--- src/rtl/contador_alarma_temp.sv ---
// Persistence filter for the temperature range comparator: raises cold/heat alarms after a
// run of out-of-range samples, releases them after a run of in-range samples, counts entries.
module contador_alarma_temp #(
  parameter int N_ALARMA  = 4,
  parameter int N_LIBERA  = 2,
  parameter int ANCHO_CNT = 8
) (
  input  logic                 clk,
  input  logic                 rst,
  input  logic                 muestra_valida,
  input  logic                 es_bajo,
  input  logic                 es_alto,
  input  logic                 limpiar,
  output logic                 alarma_frio,
  output logic                 alarma_calor,
  output logic [1:0]           estado,
  output logic [ANCHO_CNT-1:0] cuenta_frio,
  output logic [ANCHO_CNT-1:0] cuenta_calor,
  output logic                 error_entrada
);

  localparam logic [1:0] NORMAL = 2'b00;
  localparam logic [1:0] FRIO   = 2'b01;
  localparam logic [1:0] CALOR  = 2'b10;

  localparam int N_MAX = (N_ALARMA > N_LIBERA) ? N_ALARMA : N_LIBERA;
  localparam int W_R   = (N_MAX > 1) ? $clog2(N_MAX + 1) : 1;

  localparam logic [W_R-1:0] UMBRAL_ALARMA = W_R'(N_ALARMA);
  localparam logic [W_R-1:0] UMBRAL_LIBERA = W_R'(N_LIBERA);

  function automatic logic [ANCHO_CNT-1:0] incr_sat(input logic [ANCHO_CNT-1:0] v);
    return (&v) ? v : v + 1'b1;
  endfunction

  logic [W_R-1:0] racha_frio, racha_calor, racha_lib;
  logic [W_R-1:0] racha_frio_sig, racha_calor_sig, racha_lib_sig;
  logic [W_R-1:0] frio_mas, calor_mas, lib_mas;
  logic [1:0]     estado_sig;
  logic           inc_frio, inc_calor;
  logic           m_bajo, m_alto, m_doble;

  // Double-flag samples fall into neither class, so they behave as NEUTRO.
  assign m_bajo  = muestra_valida & es_bajo & ~es_alto;
  assign m_alto  = muestra_valida & es_alto & ~es_bajo;
  assign m_doble = muestra_valida & es_bajo & es_alto;

  assign frio_mas  = racha_frio + 1'b1;
  assign calor_mas = racha_calor + 1'b1;
  assign lib_mas   = racha_lib + 1'b1;

  always_comb begin
    estado_sig      = estado;
    racha_frio_sig  = racha_frio;
    racha_calor_sig = racha_calor;
    racha_lib_sig   = racha_lib;
    inc_frio        = 1'b0;
    inc_calor       = 1'b0;
    case (estado)
      NORMAL: begin
        if (m_bajo) begin
          racha_calor_sig = '0;
          if (frio_mas == UMBRAL_ALARMA) begin
            estado_sig     = FRIO;
            inc_frio       = 1'b1;
            racha_frio_sig = '0;
            racha_lib_sig  = '0;
          end else begin
            racha_frio_sig = frio_mas;
          end
        end else if (m_alto) begin
          racha_frio_sig = '0;
          if (calor_mas == UMBRAL_ALARMA) begin
            estado_sig      = CALOR;
            inc_calor       = 1'b1;
            racha_calor_sig = '0;
            racha_lib_sig   = '0;
          end else begin
            racha_calor_sig = calor_mas;
          end
        end else if (muestra_valida) begin
          racha_frio_sig  = '0;
          racha_calor_sig = '0;
        end
      end
      FRIO: begin
        if (m_bajo) begin
          racha_lib_sig = '0;
        end else if (muestra_valida) begin
          if (lib_mas == UMBRAL_LIBERA) begin
            estado_sig    = NORMAL;
            racha_lib_sig = '0;
          end else begin
            racha_lib_sig = lib_mas;
          end
        end
      end
      CALOR: begin
        if (m_alto) begin
          racha_lib_sig = '0;
        end else if (muestra_valida) begin
          if (lib_mas == UMBRAL_LIBERA) begin
            estado_sig    = NORMAL;
            racha_lib_sig = '0;
          end else begin
            racha_lib_sig = lib_mas;
          end
        end
      end
      default: begin
        estado_sig      = NORMAL;
        racha_frio_sig  = '0;
        racha_calor_sig = '0;
        racha_lib_sig   = '0;
      end
    endcase
  end

  always_ff @(posedge clk or posedge rst) begin
    if (rst) begin
      estado       <= NORMAL;
      racha_frio   <= '0;
      racha_calor  <= '0;
      racha_lib    <= '0;
      alarma_frio  <= 1'b0;
      alarma_calor <= 1'b0;
    end else begin
      estado       <= estado_sig;
      racha_frio   <= racha_frio_sig;
      racha_calor  <= racha_calor_sig;
      racha_lib    <= racha_lib_sig;
      alarma_frio  <= (estado_sig == FRIO);
      alarma_calor <= (estado_sig == CALOR);
    end
  end

  // Clear beats a coincident increment; a fresh double-flag error beats a coincident clear.
  always_ff @(posedge clk or posedge rst) begin
    if (rst) begin
      cuenta_frio   <= '0;
      cuenta_calor  <= '0;
      error_entrada <= 1'b0;
    end else begin
      if (limpiar)        cuenta_frio <= '0;
      else if (inc_frio)  cuenta_frio <= incr_sat(cuenta_frio);
      if (limpiar)        cuenta_calor <= '0;
      else if (inc_calor) cuenta_calor <= incr_sat(cuenta_calor);
      if (m_doble)        error_entrada <= 1'b1;
      else if (limpiar)   error_entrada <= 1'b0;
    end
  end

endmodule
--- config.mk ---
export PLATFORM = ihp-sg13g2
export DESIGN_NAME = contador_alarma_temp
export DESIGN_NICKNAME = d
export VERILOG_FILES = /design/src/rtl/contador_alarma_temp.sv
export SDC_FILE = /design/constraint.sdc
export NUM_CORES = 1
export LEC_CHECK = 0
export BUFFER_PORTS_ARGS = -buffer_cell sg13g2_buf_2
export CAP_MARGIN = 30
export CORE_ASPECT_RATIO = 0.9
export CORE_MARGIN = 24
export CORE_UTILIZATION = 40
export DETAILED_ROUTE_END_ITERATION = 8
export GPL_ROUTABILITY_DRIVEN = 1
export PLACE_DENSITY = 0.65
export REMOVE_ABC_BUFFERS = 1
export SYNTH_ARGS = -nofsm -noshare
export SYNTH_HDL_FRONTEND = slang
export SYNTH_SLANG_ARGS = --single-unit
--- constraint.sdc ---
create_clock -name clk -period 1.5 [get_ports clk]
set_input_delay 0.225 -clock clk [delete_from_list [all_inputs] [get_ports clk]]
set_output_delay 0.225 -clock clk [all_outputs]
set_load 0.05 [all_outputs]
==> metrics.yaml, run 1 <==
global_routing:
  grt-ovfl-total: 0
  metal3_usage_pct: 7.394
  grt_max_degree: 9
  busiest_layer: "Metal2"
  grt_pass1_wl_mm: 7.905
  grt_pass1_vias: 1399
  antenna_found_initial: 0
  gr-usage-metal2_pct: 8.351
  grt_usage_pct: 3.914
  use_metal4_pct: 0
power:
  power_mw: 1.550
  p_clk_share_pct: 18.0
  powerDensity_nw_per_um2: 493.7
  cellLeakagePower_nw: 232.9
  share_seq_of_total_power_pct: 71.0
  netSwitchingFraction_pct: 18.89
  cellInternalPower_mw: 1.257
  combPwrFrac_pct: 11.0
  peakVddDrop_mv: 3.064
  p_sw_mw: 0.2928
route:
  num_vias: 1272
  antenna_left: 0
  drt-total-wl_mm: 4.806
  dr.pass1.iters: 4
  drc_errors: 0
  wl_per_cell_um: 22.56
  via_per_inst: 5.972
  drtIter0Drc: 59
sta:
  fanout_violations: 0
  finalSetupTns_ns: 0
  finalCriticalPeriod_ns: 1.235
  setup_viol: 0
  fmax_ghz: 0.8099
  hold_slack_ns: 0.1871
  rsz0062_at_grt: "false"
  drv_slew: 0
  hold_viol_final: 0
  worst_pin_slew_ns: 0.3039
  slew_headroom_pct: 87.88
  period_share_pct: 82.32
  clock-skew-final_ns: 0.003159
critical_path:
  endpoint_kind: "register"
  cp.required_ns: 1.58
  r2r-end: "cuenta_frio[7]"
  start_kind: "register"
  criticalPathCategory: "reg2reg"
  crit_arrival_ns: 1.32
  cp-endpoint: "cuenta_frio[7]"
  reg2reg_depth: 5
  reg2reg_slack_ns: 0.27
  reg2reg_from: "racha_frio[0]"
  worstPathMaxFanout: 7
  crit_start: "racha_frio[0]"
die:
  tap_cells: 0
  die_h_um: 128.0
  ios: 27
  initial_core_util_pct: 42.32
  coreArea_um2: 6713
  dieWidth_um: 136.8
  row_count: 20
  dieArea_um2: 17510
cells_and_area:
  nets: 221
  fin_area_um2: 3141
  syn_to_final_growth_pct: 10.54
  antennaDiodeCount: 0
  drive_gt1_share_pct: 18.31
  nFillCells: 416
synth:
  ys_seq_area_share_pct: 48.28
  synth.area.top_cells: "dfrbpq_1 48%, nor2_1 6.4%, o21ai_1 5.4%, xnor2_1 5.1%, nor3_1 4.2%"
  post_synth_instance_area_um2: 2841
  ys_warn_count: 1
  synth_top_cell_by_area: "dfrbpq_1"
  synth_cell_type_count: 32
  synth_flop_cell: "dfrbpq_1"
  synth_cells: 178
  synth_area_per_cell_um2: 15.96
  ys_ff_latch: 28
  netlist.area_leader.share_pct: 48.28
cts:
  cts_buffer_depth: 2
  cts_resized: 0
  postCtsHoldBufs: 0
  cts_tree: "built"
  clk_latency_ns: 0.20
  clkSinkCount: 28
  clk_pin_slew_worst_paths_ns: 0.05
  htree_levels: 2
  cts_buffers: 5
  cts_setup_buffers: 0
  clockRootBuffer: "buf_4"
min_path:
  hold_depth: 2
  hp-class: "in2reg"
run_status:
  status: "complete, no violations"
placed_design:
  port_buffers: 26
  gp_congestion: 0.4886
  hpwl_mm: 3.799
  dpl_cell_area_um2: 3068
job:
  cap_violations: 0
power by group through the flow:
| stage | logic, mW | registers [mW] | clock network, mW |
|---|---|---|---|
| floorplan | 0.0876 | 1.14 | 0 |
| global placement | 0.171 | 1.12 | 0 |
| detailed placement | 0.170 | 1.12 | 0 |
| CTS | 0.170 | 1.10 | 0.289 |
| global route | 0.190 | 1.11 | 0.309 |
| finish | 0.170 | 1.10 | 0.279 |
synthesized netlist by cell type (2+ instances only):
| master | number |
|---|---|
| a21o_1 | 3 |
| a21oi_1 | 8 |
| and2_1 | 3 |
| buf_1 | 6 |
| buf_4 | 3 |
| dfrbpq_1 | 28 |
| inv_1 | 12 |
| nand2_1 | 12 |
| nand2b_1 | 3 |
| nand3_1 | 2 |
| nand3b_1 | 6 |
| nand4_1 | 4 |
| nor2_1 | 25 |
| nor2_2 | 2 |
| nor2b_1 | 3 |
| nor3_1 | 13 |
| nor3_2 | 2 |
| nor4_2 | 3 |
| o21ai_1 | 17 |
| or3_1 | 2 |
| xnor2_1 | 10 |
state kept, by name, summed over array words and instances, names as in the netlist:
| signal | count |
|---|---|
| racha_calor | 3 |
| error_entrada | 1 |
| cuenta_calor | 8 |
| racha_lib | 3 |
| alarma_calor | 1 |
| cuenta_frio | 8 |
| racha_frio | 3 |
| estado | 1 |
worst min path at each step:
stage,startpoint,end,slack [ns]
global placement,racha_calor[2],racha_calor[2],0.26
CTS,limpiar,cuenta_frio[3],0.18
finish,limpiar,cuenta_frio[1],0.19
global route,limpiar,cuenta_frio[1],0.18
detailed placement,racha_calor[2],racha_calor[2],0.26
floorplan,racha_calor[2],racha_calor[2],0.25
placed cells by master, fill, tap and decap left out, types with 2 or more instances in the layout:
| cell | instances |
|---|---|
| nand2b_1 | 3 |
| a21o_1 | 3 |
| xnor2_1 | 10 |
| nand3b_1 | 6 |
| or3_1 | 2 |
| nor2_1 | 25 |
| nor3_1 | 13 |
| nand3_1 | 2 |
| nor2b_1 | 3 |
| nor2_2 | 2 |
| nand4_1 | 4 |
| buf_1 | 14 |
| buf_4 | 5 |
| a21oi_1 | 8 |
| nor4_2 | 3 |
| inv_1 | 12 |
| dfrbpq_1 | 28 |
| nand2_1 | 12 |
| and2_1 | 3 |
| buf_2 | 26 |
| nor3_2 | 2 |
| o21ai_1 | 17 |
per-layer routing:
| metal | up-vias | share of wire [%] | wire length [µm] |
|---|---|---|---|
| Metal1 | 694 | - | - |
| Metal2 | 570 | 46 | 2218 |
| Metal3 | 8 | 53 | 2571 |
| Metal4 | 0 | 0.35 | 17 |
| Metal5 | - | 0 | 0 |
through the flow:
step           utilization [%]  instances  worst slack, ns
5_1_grt                  46.78        213           0.1924
3_5_place_dp             45.70        208           0.2741
3_3_place_gp             45.70        208           0.2661
6_report                 46.78        213           0.2653
2_1_floorplan                -        168          0.09249
4_1_cts                  46.78        213           0.2609
critical path, cell delays in order (launching register included):
cell and delay [ns]:
dfrbpq_1 0.25, nand3b_1 0.16, or4_1 0.33, nor3_2 0.15, a21o_1 0.14, nor2b_2 0.09
logic make-up (layout without fill, tap and decap cells):
family | Yosys count | after routing | synth area share, %
muxes | 1 | 1 | 0.6386
buffers and inverters | 22 | 57 | 6.194
and+or+nand+nor | 86 | 86 | 29.06
xor gates and xnor gates | 11 | 11 | 5.619
AOI/OAI and AO/OA | 30 | 30 | 10.22
DFF | 28 | 28 | 48.28
area by class of cell:
class                   instances  area (µm²)  share of cell area (%)
flip-flops and latches         28        1372                   43.67
multi-input cells             128        1294                   41.19
repair buffers                 40       337.5                   10.75
clock buffers                   5       72.58                   2.311
inverters                      12       65.32                   2.080
(Power assumes the default switching activity.)
==> run 2, diff against run 1 <==
==> constraint.sdc (replaced) <==
create_clock -name clk -period 1.3 [get_ports clk]
set_input_delay 0.195 -clock clk [delete_from_list [all_inputs] [get_ports clk]]
set_output_delay 0.195 -clock clk [all_outputs]
set_load 0.05 [all_outputs]
==> run 2 against run 1 <==
Against the previous run:
- cell count is 0.94% higher
- wire length grew 1.1%
- register-to-register slack got worse by 0.17 ns
- via count grew 1.8%
- worst hold slack worse by 0.024 ns
- setup slack got worse by 0.17 ns
- non-clock buffer count rose by 2
- total power grew 15%
- sequential power rose by 15%
- critical path depth up 1
==> metrics.yaml, run 2 (synthesis gave the netlist of run 1 again) <==
sta:
  worst_pin_slew_ns: 0.3217  # +0.01777 ns
  period_share_pct: 92.80  # +10 points
  slew_headroom_pct: 87.17  # -0.71 points
  finalCriticalPeriod_ns: 1.206  # -0.02833 ns
  hold_viol_final: 0  # unchanged
  fmax_ghz: 0.8289  # +2.3%
  drv_slew: 0  # unchanged
  fanout_violations: 0  # unchanged
  setup_viol: 0  # unchanged
  clock-skew-final_ns: 0.004360  # +0.001201 ns
critical_path:
  reg2reg_from: "racha_frio[0]"
  reg2reg_depth: 6  # +1
  crit_arrival_ns: 1.29  # -0.03 ns
  cp.required_ns: 1.38  # -0.20 ns
  endpoint_kind: "register"
  worstPathMaxFanout: 7  # unchanged
  reg2reg_slack_ns: 0.09  # -0.17 ns
  r2r-end: "cuenta_frio[3]"
  criticalPathCategory: "reg2reg"
  start_kind: "register"
route:
  drtIter0Drc: 38  # -36%
  wl_metal2_mm: 2.325  # +4.8%
  dr_wl_metal4_um: 88  # +420%
  drt-total-wl_mm: 4.858  # +1.1%
  via_per_inst: 6.023  # +0.86%
  wl_per_cell_um: 22.60  # +0.14%
  dr.pass1.iters: 4  # unchanged
  routed.top_layer: "Metal5"
  metal3_length_mm: 2.429  # -5.5%
  drc_errors: 0  # unchanged
  antenna_left: 0  # unchanged
  num_vias: 1295  # +1.8%
cells_and_area:
  drive_gt1_share_pct: 18.60  # +0.29 points
  nets: 223  # +0.90%
  reg_top3: "cuenta_calor (8), cuenta_frio (8)"
  final_core_util_pct: 47.03  # +0.24 points
  nFillCells: 406  # -2.4%
  final_cell_mix: "28 x dfrbpq_1, 26 x buf_2, 25 x nor2_1"
  antennaDiodeCount: 0  # unchanged
  syn_to_final_growth_pct: 11.11
  final_common_cell: "dfrbpq_1"
cts:
  cts_buffers: 5  # unchanged
  clk_latency_ns: 0.20  # about the same
  cts_buffer_depth: 2  # unchanged
  htree_levels: 2  # unchanged
  clk_pin_slew_worst_paths_ns: 0.05  # about the same
  clkSinkCount: 28  # unchanged
  postCtsHoldBufs: 0  # unchanged
  cts_tree: "built"
  clockRootBuffer: "buf_4"
min_path:
  hp-class: "in2reg"
  hold_end: "cuenta_frio[7]"
  hp-start: "limpiar"
  hold_depth: 2  # unchanged
global_routing:
  grt_pass1_vias: 1275  # -8.9%
  grt_max_degree: 9  # unchanged
  grt_usage_pct: 3.897  # -0.017 points
  grt-ovfl-total: 0  # unchanged
  antenna_found_initial: 0  # unchanged
  grt_pass1_wl_mm: 7.804  # -1.3%
power:
  peakVddDrop_mv: 5.787  # +89%
  powerDensity_nw_per_um2: 566.8  # +15%
  power_mw: 1.789  # +15%
  cellLeakagePower_nw: 232.8  # about the same
run_status:
  status: "complete, no violations"
die:
  die_h_um: 128.0  # unchanged
  initial_core_util_pct: 42.32  # unchanged
  dieArea_um2: 17510  # unchanged
  row_count: 20  # unchanged
  dieWidth_um: 136.8  # unchanged
  tap_cells: 0  # unchanged
  coreArea_um2: 6713  # unchanged
  ios: 27  # unchanged
placed_design:
  gp_congestion: 0.4856  # -0.61%
  port_buffers: 26  # unchanged
  hpwl_mm: 3.815  # +0.42%
job:
  cap_violations: 0  # unchanged
-- run 2: metal layers --
| layer | global-route usage, % | vias up |
|---|---|---|
| Metal2 | 8.887 | 571 |
| Metal1 | - | 699 |
| Metal5 | 0 | - |
| Metal4 | 0 | 3 |
| Metal3 | 6.942 | 22 |
-- run 2: area by class of cell --
class | instances | area, µm² | share of cell area (%)
multi-input combinational | 128 | 1295 | 41.03
sequential | 28 | 1372 | 43.45
timing repair buffer | 42 | 352.0 | 11.15
inverter | 12 | 65.32 | 2.069
clock buffer | 5 | 72.58 | 2.299
-- run 2: per-stage QoR --
stage / area [µm²] / setup WS [ns] / cells / hold slack (ns) / setup TNS, ns
after floorplan: 2731 / -0.1075 / 168 / 0.2454 / -0.5731
after global placement: 3068 / 0.1455 / 208 / 0.2594 / 0
after detailed placement: 3068 / 0.08144 / 208 / 0.2629 / 0
after CTS: 3141 / 0.06905 / 213 / 0.1534 / 0
after global routing: 3157 / -0.0004797 / 215 / 0.1595 / -0.0004797
final: 3157 / 0.09358 / 215 / 0.1626 / 0
-- run 2: repair_timing --
item / CTS / global route
hold endpoints to repair: 0 / 0
resized for setup: 0 / 1
setup buffers: 0 / 2
endpoints found under the setup margin: 0 / 3
-- run 2: worst max-delay path by stage --
stage / end / cells past startpoint / start / slack (ns)
after floorplan: cuenta_frio[7] / 5 / estado[0] / -0.11
after global placement: cuenta_frio[7] / 5 / racha_frio[0] / 0.15
after detailed placement: cuenta_frio[7] / 5 / racha_frio[0] / 0.08
after CTS: cuenta_frio[7] / 5 / racha_frio[0] / 0.07
after global routing: cuenta_frio[1] / 6 / racha_frio[0] / -0.0005
final: cuenta_frio[3] / 6 / racha_frio[0] / 0.09
-- run 2: report_power, final --
part,internal [mW],switching (mW)
clock,0.143,0.179
combinational,0.0716,0.128
sequential,1.24,0.0321
-- run 2: worst max-delay path: stages, from the launching register on --
cell,delay (ns)
dfrbpq_1,0.25
nand3b_1,0.14
or4_2,0.28
buf_1,0.11
nor4_2,0.15
xnor2_1,0.12
nor2_1,0.05
==> run 3, diff against run 2 <==
--- a/config.mk
+++ b/config.mk
@@ -5,6 +5,7 @@
 export SDC_FILE = /design/constraint.sdc
 export NUM_CORES = 1
 export LEC_CHECK = 0
+export ABC_AREA = 1
 export BUFFER_PORTS_ARGS = -buffer_cell sg13g2_buf_2
 export CAP_MARGIN = 30
 export CORE_ASPECT_RATIO = 0.9
==> run 3 against run 2 <==
Against the previous run:
- via count increased by 3.9%
- critical endpoint is now cuenta_frio[2]
- total power grew 12%
- non-clock buffer count fell by 2
- largest power group unchanged
- sequential cell count stayed put
- critical path type unchanged
- combinational power grew 83%
==> metrics.yaml, run 3 <==
run_status:
  status: "complete, no violations"
power:
  share_seq_of_total_power_pct: 66.2  # -4.7 points
  p_clk_share_pct: 15.6  # -2.4 points
  peakVddDrop_mv: 5.024  # -13%
  p_sw_mw: 0.4688  # +39%
  combPwrFrac_pct: 18.2  # +7.1 points
  cellLeakagePower_nw: 227.0  # -2.5%
  powerDensity_nw_per_um2: 631.0  # +11%
  netSwitchingFraction_pct: 23.39  # +4.5 points
  cellInternalPower_mw: 1.536  # +5.9%
route:
  drc_errors: 0  # unchanged
  drtIter0Drc: 76  # +100%
  drt-total-wl_mm: 4.864  # +0.12%
  metal3_length_mm: 2.131  # -12%
  num_vias: 1345  # +3.9%
  wl_metal2_mm: 2.697  # +16%
  via_per_inst: 5.604  # -7.0%
  antenna_left: 0  # unchanged
  dr.pass1.iters: 4  # unchanged
  dr_wl_metal4_um: 34  # -61%
  wl_per_cell_um: 20.27  # -10%
sta:
  hold_viol_final: 0  # unchanged
  worst_pin_slew_ns: 0.2285  # -0.09317 ns
  drv_slew: 0  # unchanged
  setup_viol: 0  # unchanged
  fanout_violations: 0  # unchanged
  finalWorstSetupSlack_ns: 0.1542  # +0.06063 ns
  finalSetupTns_ns: 0  # unchanged
  period_share_pct: 88.14  # -4.7 points
  rsz0062_at_grt: "false"
  hold_slack_ns: 0.1954  # +0.03281 ns
  clock-skew-final_ns: 0.001572  # -0.002787 ns
  slew_headroom_pct: 90.89  # +3.7 points
  finalCriticalPeriod_ns: 1.146  # -0.06063 ns
  fmax_ghz: 0.8728  # +5.3%
cells_and_area:
  drive_gt1_share_pct: 17.08  # -1.5 points
  fin_area_um2: 3177  # +0.63%
  antennaDiodeCount: 0  # unchanged
  final_cell_mix: "31 x inv_1, 31 x nand2_1, 28 x dfrbpq_1"
  syn_to_final_growth_pct: 12.39
  final_core_util_pct: 47.58  # +0.55 points
  reg_top3: "cuenta_calor (8), cuenta_frio (8)"
  multi_input_area_um2: 1212  # -6.4%
  seq_area_um2: 1372  # unchanged
  nets: 248  # +11%
  nFillCells: 425  # +4.7%
cts:
  cts_setup_buffers: 0  # unchanged
  clockRootBuffer: "buf_4"
  clk_pin_slew_worst_paths_ns: 0.05  # about the same
  postCtsHoldBufs: 0  # unchanged
  cts_buffer_depth: 2  # unchanged
  cts_resized: 0  # unchanged
  htree_levels: 2  # unchanged
  cts_buffers: 5  # unchanged
  clk_latency_ns: 0.20  # about the same
  clkSinkCount: 28  # unchanged
  cts_tree: "built"
global_routing:
  grt_pass1_wl_mm: 8.064  # +3.3%
  grt-ovfl-total: 0  # unchanged
  antenna_found_initial: 0  # unchanged
  grt_usage_pct: 4.172  # +0.27 points
  grt_pass1_vias: 1404  # +10%
  grt_max_degree: 9  # unchanged
critical_path:
  worstPathMaxFanout: 8  # +1
  crit_path_top_delay_cell: "dfrbpq_1"
  path_depth: 6  # unchanged
  crit_buf_inv: 0  # -1
  crit_top_cell: "nand3_1"
  cp_top_family: "simple AND/OR/NAND/NOR gates"
  start_kind: "register"
  crit_arrival_ns: 1.23  # -0.06 ns
  criticalPathCategory: "reg2reg"
  cp_cell_sequence: "nand3_1, nor3_2, nand4_1, nand2_2, nand3_1, nand2_1"
  crit_start: "cuenta_frio[0]"
  endpoint_kind: "register"
  cp-endpoint: "cuenta_frio[2]"
  r2r-end: "cuenta_frio[2]"
  reg2reg_from: "cuenta_frio[0]"
  reg2reg_slack_ns: 0.15  # +0.06 ns
  cp.required_ns: 1.38  # about the same
  max_stage_delay_ns: 0.26  # -0.02 ns
  reg2reg_depth: 6  # unchanged
synth:
  synth_cell_type_count: 21  # -34%
  synth_cells: 200  # +12%
  synth_flop_cell: "dfrbpq_1"
  synth_area_per_cell_um2: 14.13  # -11%
  synth.area.top_cells: "dfrbpq_1 49%, nand3_1 8.7%, nand2_1 8.0%, inv_1 6.0%, nor2_1 5.1%"
  post_synth_instance_area_um2: 2827  # -0.51%
  synthTopCellsByCount: "31 x inv_1, 31 x nand2_1, 28 x dfrbpq_1"
  synth_top_cell_by_area: "dfrbpq_1"
  ys_seq_area_share_pct: 48.52  # +0.25 points
  ys_ff_latch: 28  # unchanged
  netlist.area_leader.share_pct: 48.52  # +0.25 points
  ys_warn_count: 1  # unchanged
placed_design:
  port_buffers: 26  # unchanged
  dpl_cell_area_um2: 3104  # +1.2%
  dpl_worst_slack_ns: 0.09228  # +0.01084 ns
  gp_congestion: 0.4618  # -4.9%
  hpwl_mm: 3.867  # +1.4%
die:
  tap_cells: 0  # unchanged
  coreArea_um2: 6677  # -0.54%
  dieWidth_um: 136.6  # -0.16%
  ios: 27  # unchanged
  row_count: 20  # unchanged
  initial_core_util_pct: 42.34  # about the same
  dieArea_um2: 17450  # -0.32%
  die_h_um: 127.8  # -0.16%
job:
  cap_violations: 0  # unchanged
min_path:
  hp-class: "in2reg"
==> run 3: layout make-up <==
cell class / count / share of cell area [%]
Clock buffer: 5 / 2.284
Inverter: 33 / 5.768
Sequential cell: 28 / 43.18
Multi-Input combinational cell: 134 / 38.15
Timing Repair Buffer: 40 / 10.62
==> run 3: power groups by stage <==
stage | Combinational (mW) | Clock, mW | Sequential, mW
after floorplan | 0.192 | 0 | 1.41
after global placement | 0.368 | 0 | 1.34
final | 0.365 | 0.313 | 1.33
after CTS | 0.368 | 0.330 | 1.33
after global routing | 0.409 | 0.365 | 1.33
after detailed placement | 0.370 | 0 | 1.34
==> run 3: cell families after synthesis <==
logic type | count (synthesis) | synth area share [%]
AND/OR/NAND/NOR | 110 | 33.76
XOR/XNOR | 7 | 3.594
flip-flops | 28 | 48.52
buffers and inverters | 38 | 8.601
AO/OA/AOI/OAI | 17 | 5.519
==> run 3: how the worst min path moves through the flow <==
stage | from | to | depth (start not counted)
3_5_place_dp | racha_calor[2] | racha_calor[2] | 1
6_report | es_alto | error_entrada | 3
2_1_floorplan | limpiar | cuenta_calor[7] | 1
4_1_cts | es_alto | error_entrada | 3
3_3_place_gp | racha_calor[2] | racha_calor[2] | 1
5_1_grt | es_alto | error_entrada | 3
==> run 3: per-layer routing <==
layer / global-route usage, % / vias to the layer above / part of all wire [%]
Metal1: - / 751 / -
Metal2: 10.38 / 586 / 55
Metal3: 6.699 / 8 / 44
Metal4: 0 / 0 / 0.70
Metal5: 0 / - / 0
==> run 3: per-stage QoR <==
stage	total power, mW	std cells
floorplan	1.602	195
global placement	1.710	235
detailed placement	1.711	235
CTS	2.024	240
global route	2.107	240
finish	2.005	240
==> run 3: worst register-to-register path: stages (launching register included) <==
cell and delay [ns]:
dfrbpq_1 0.26, nand3_1 0.15, nor3_2 0.17, nand4_1 0.17, nand2_2 0.13, nand3_1 0.10, nand2_1 0.05
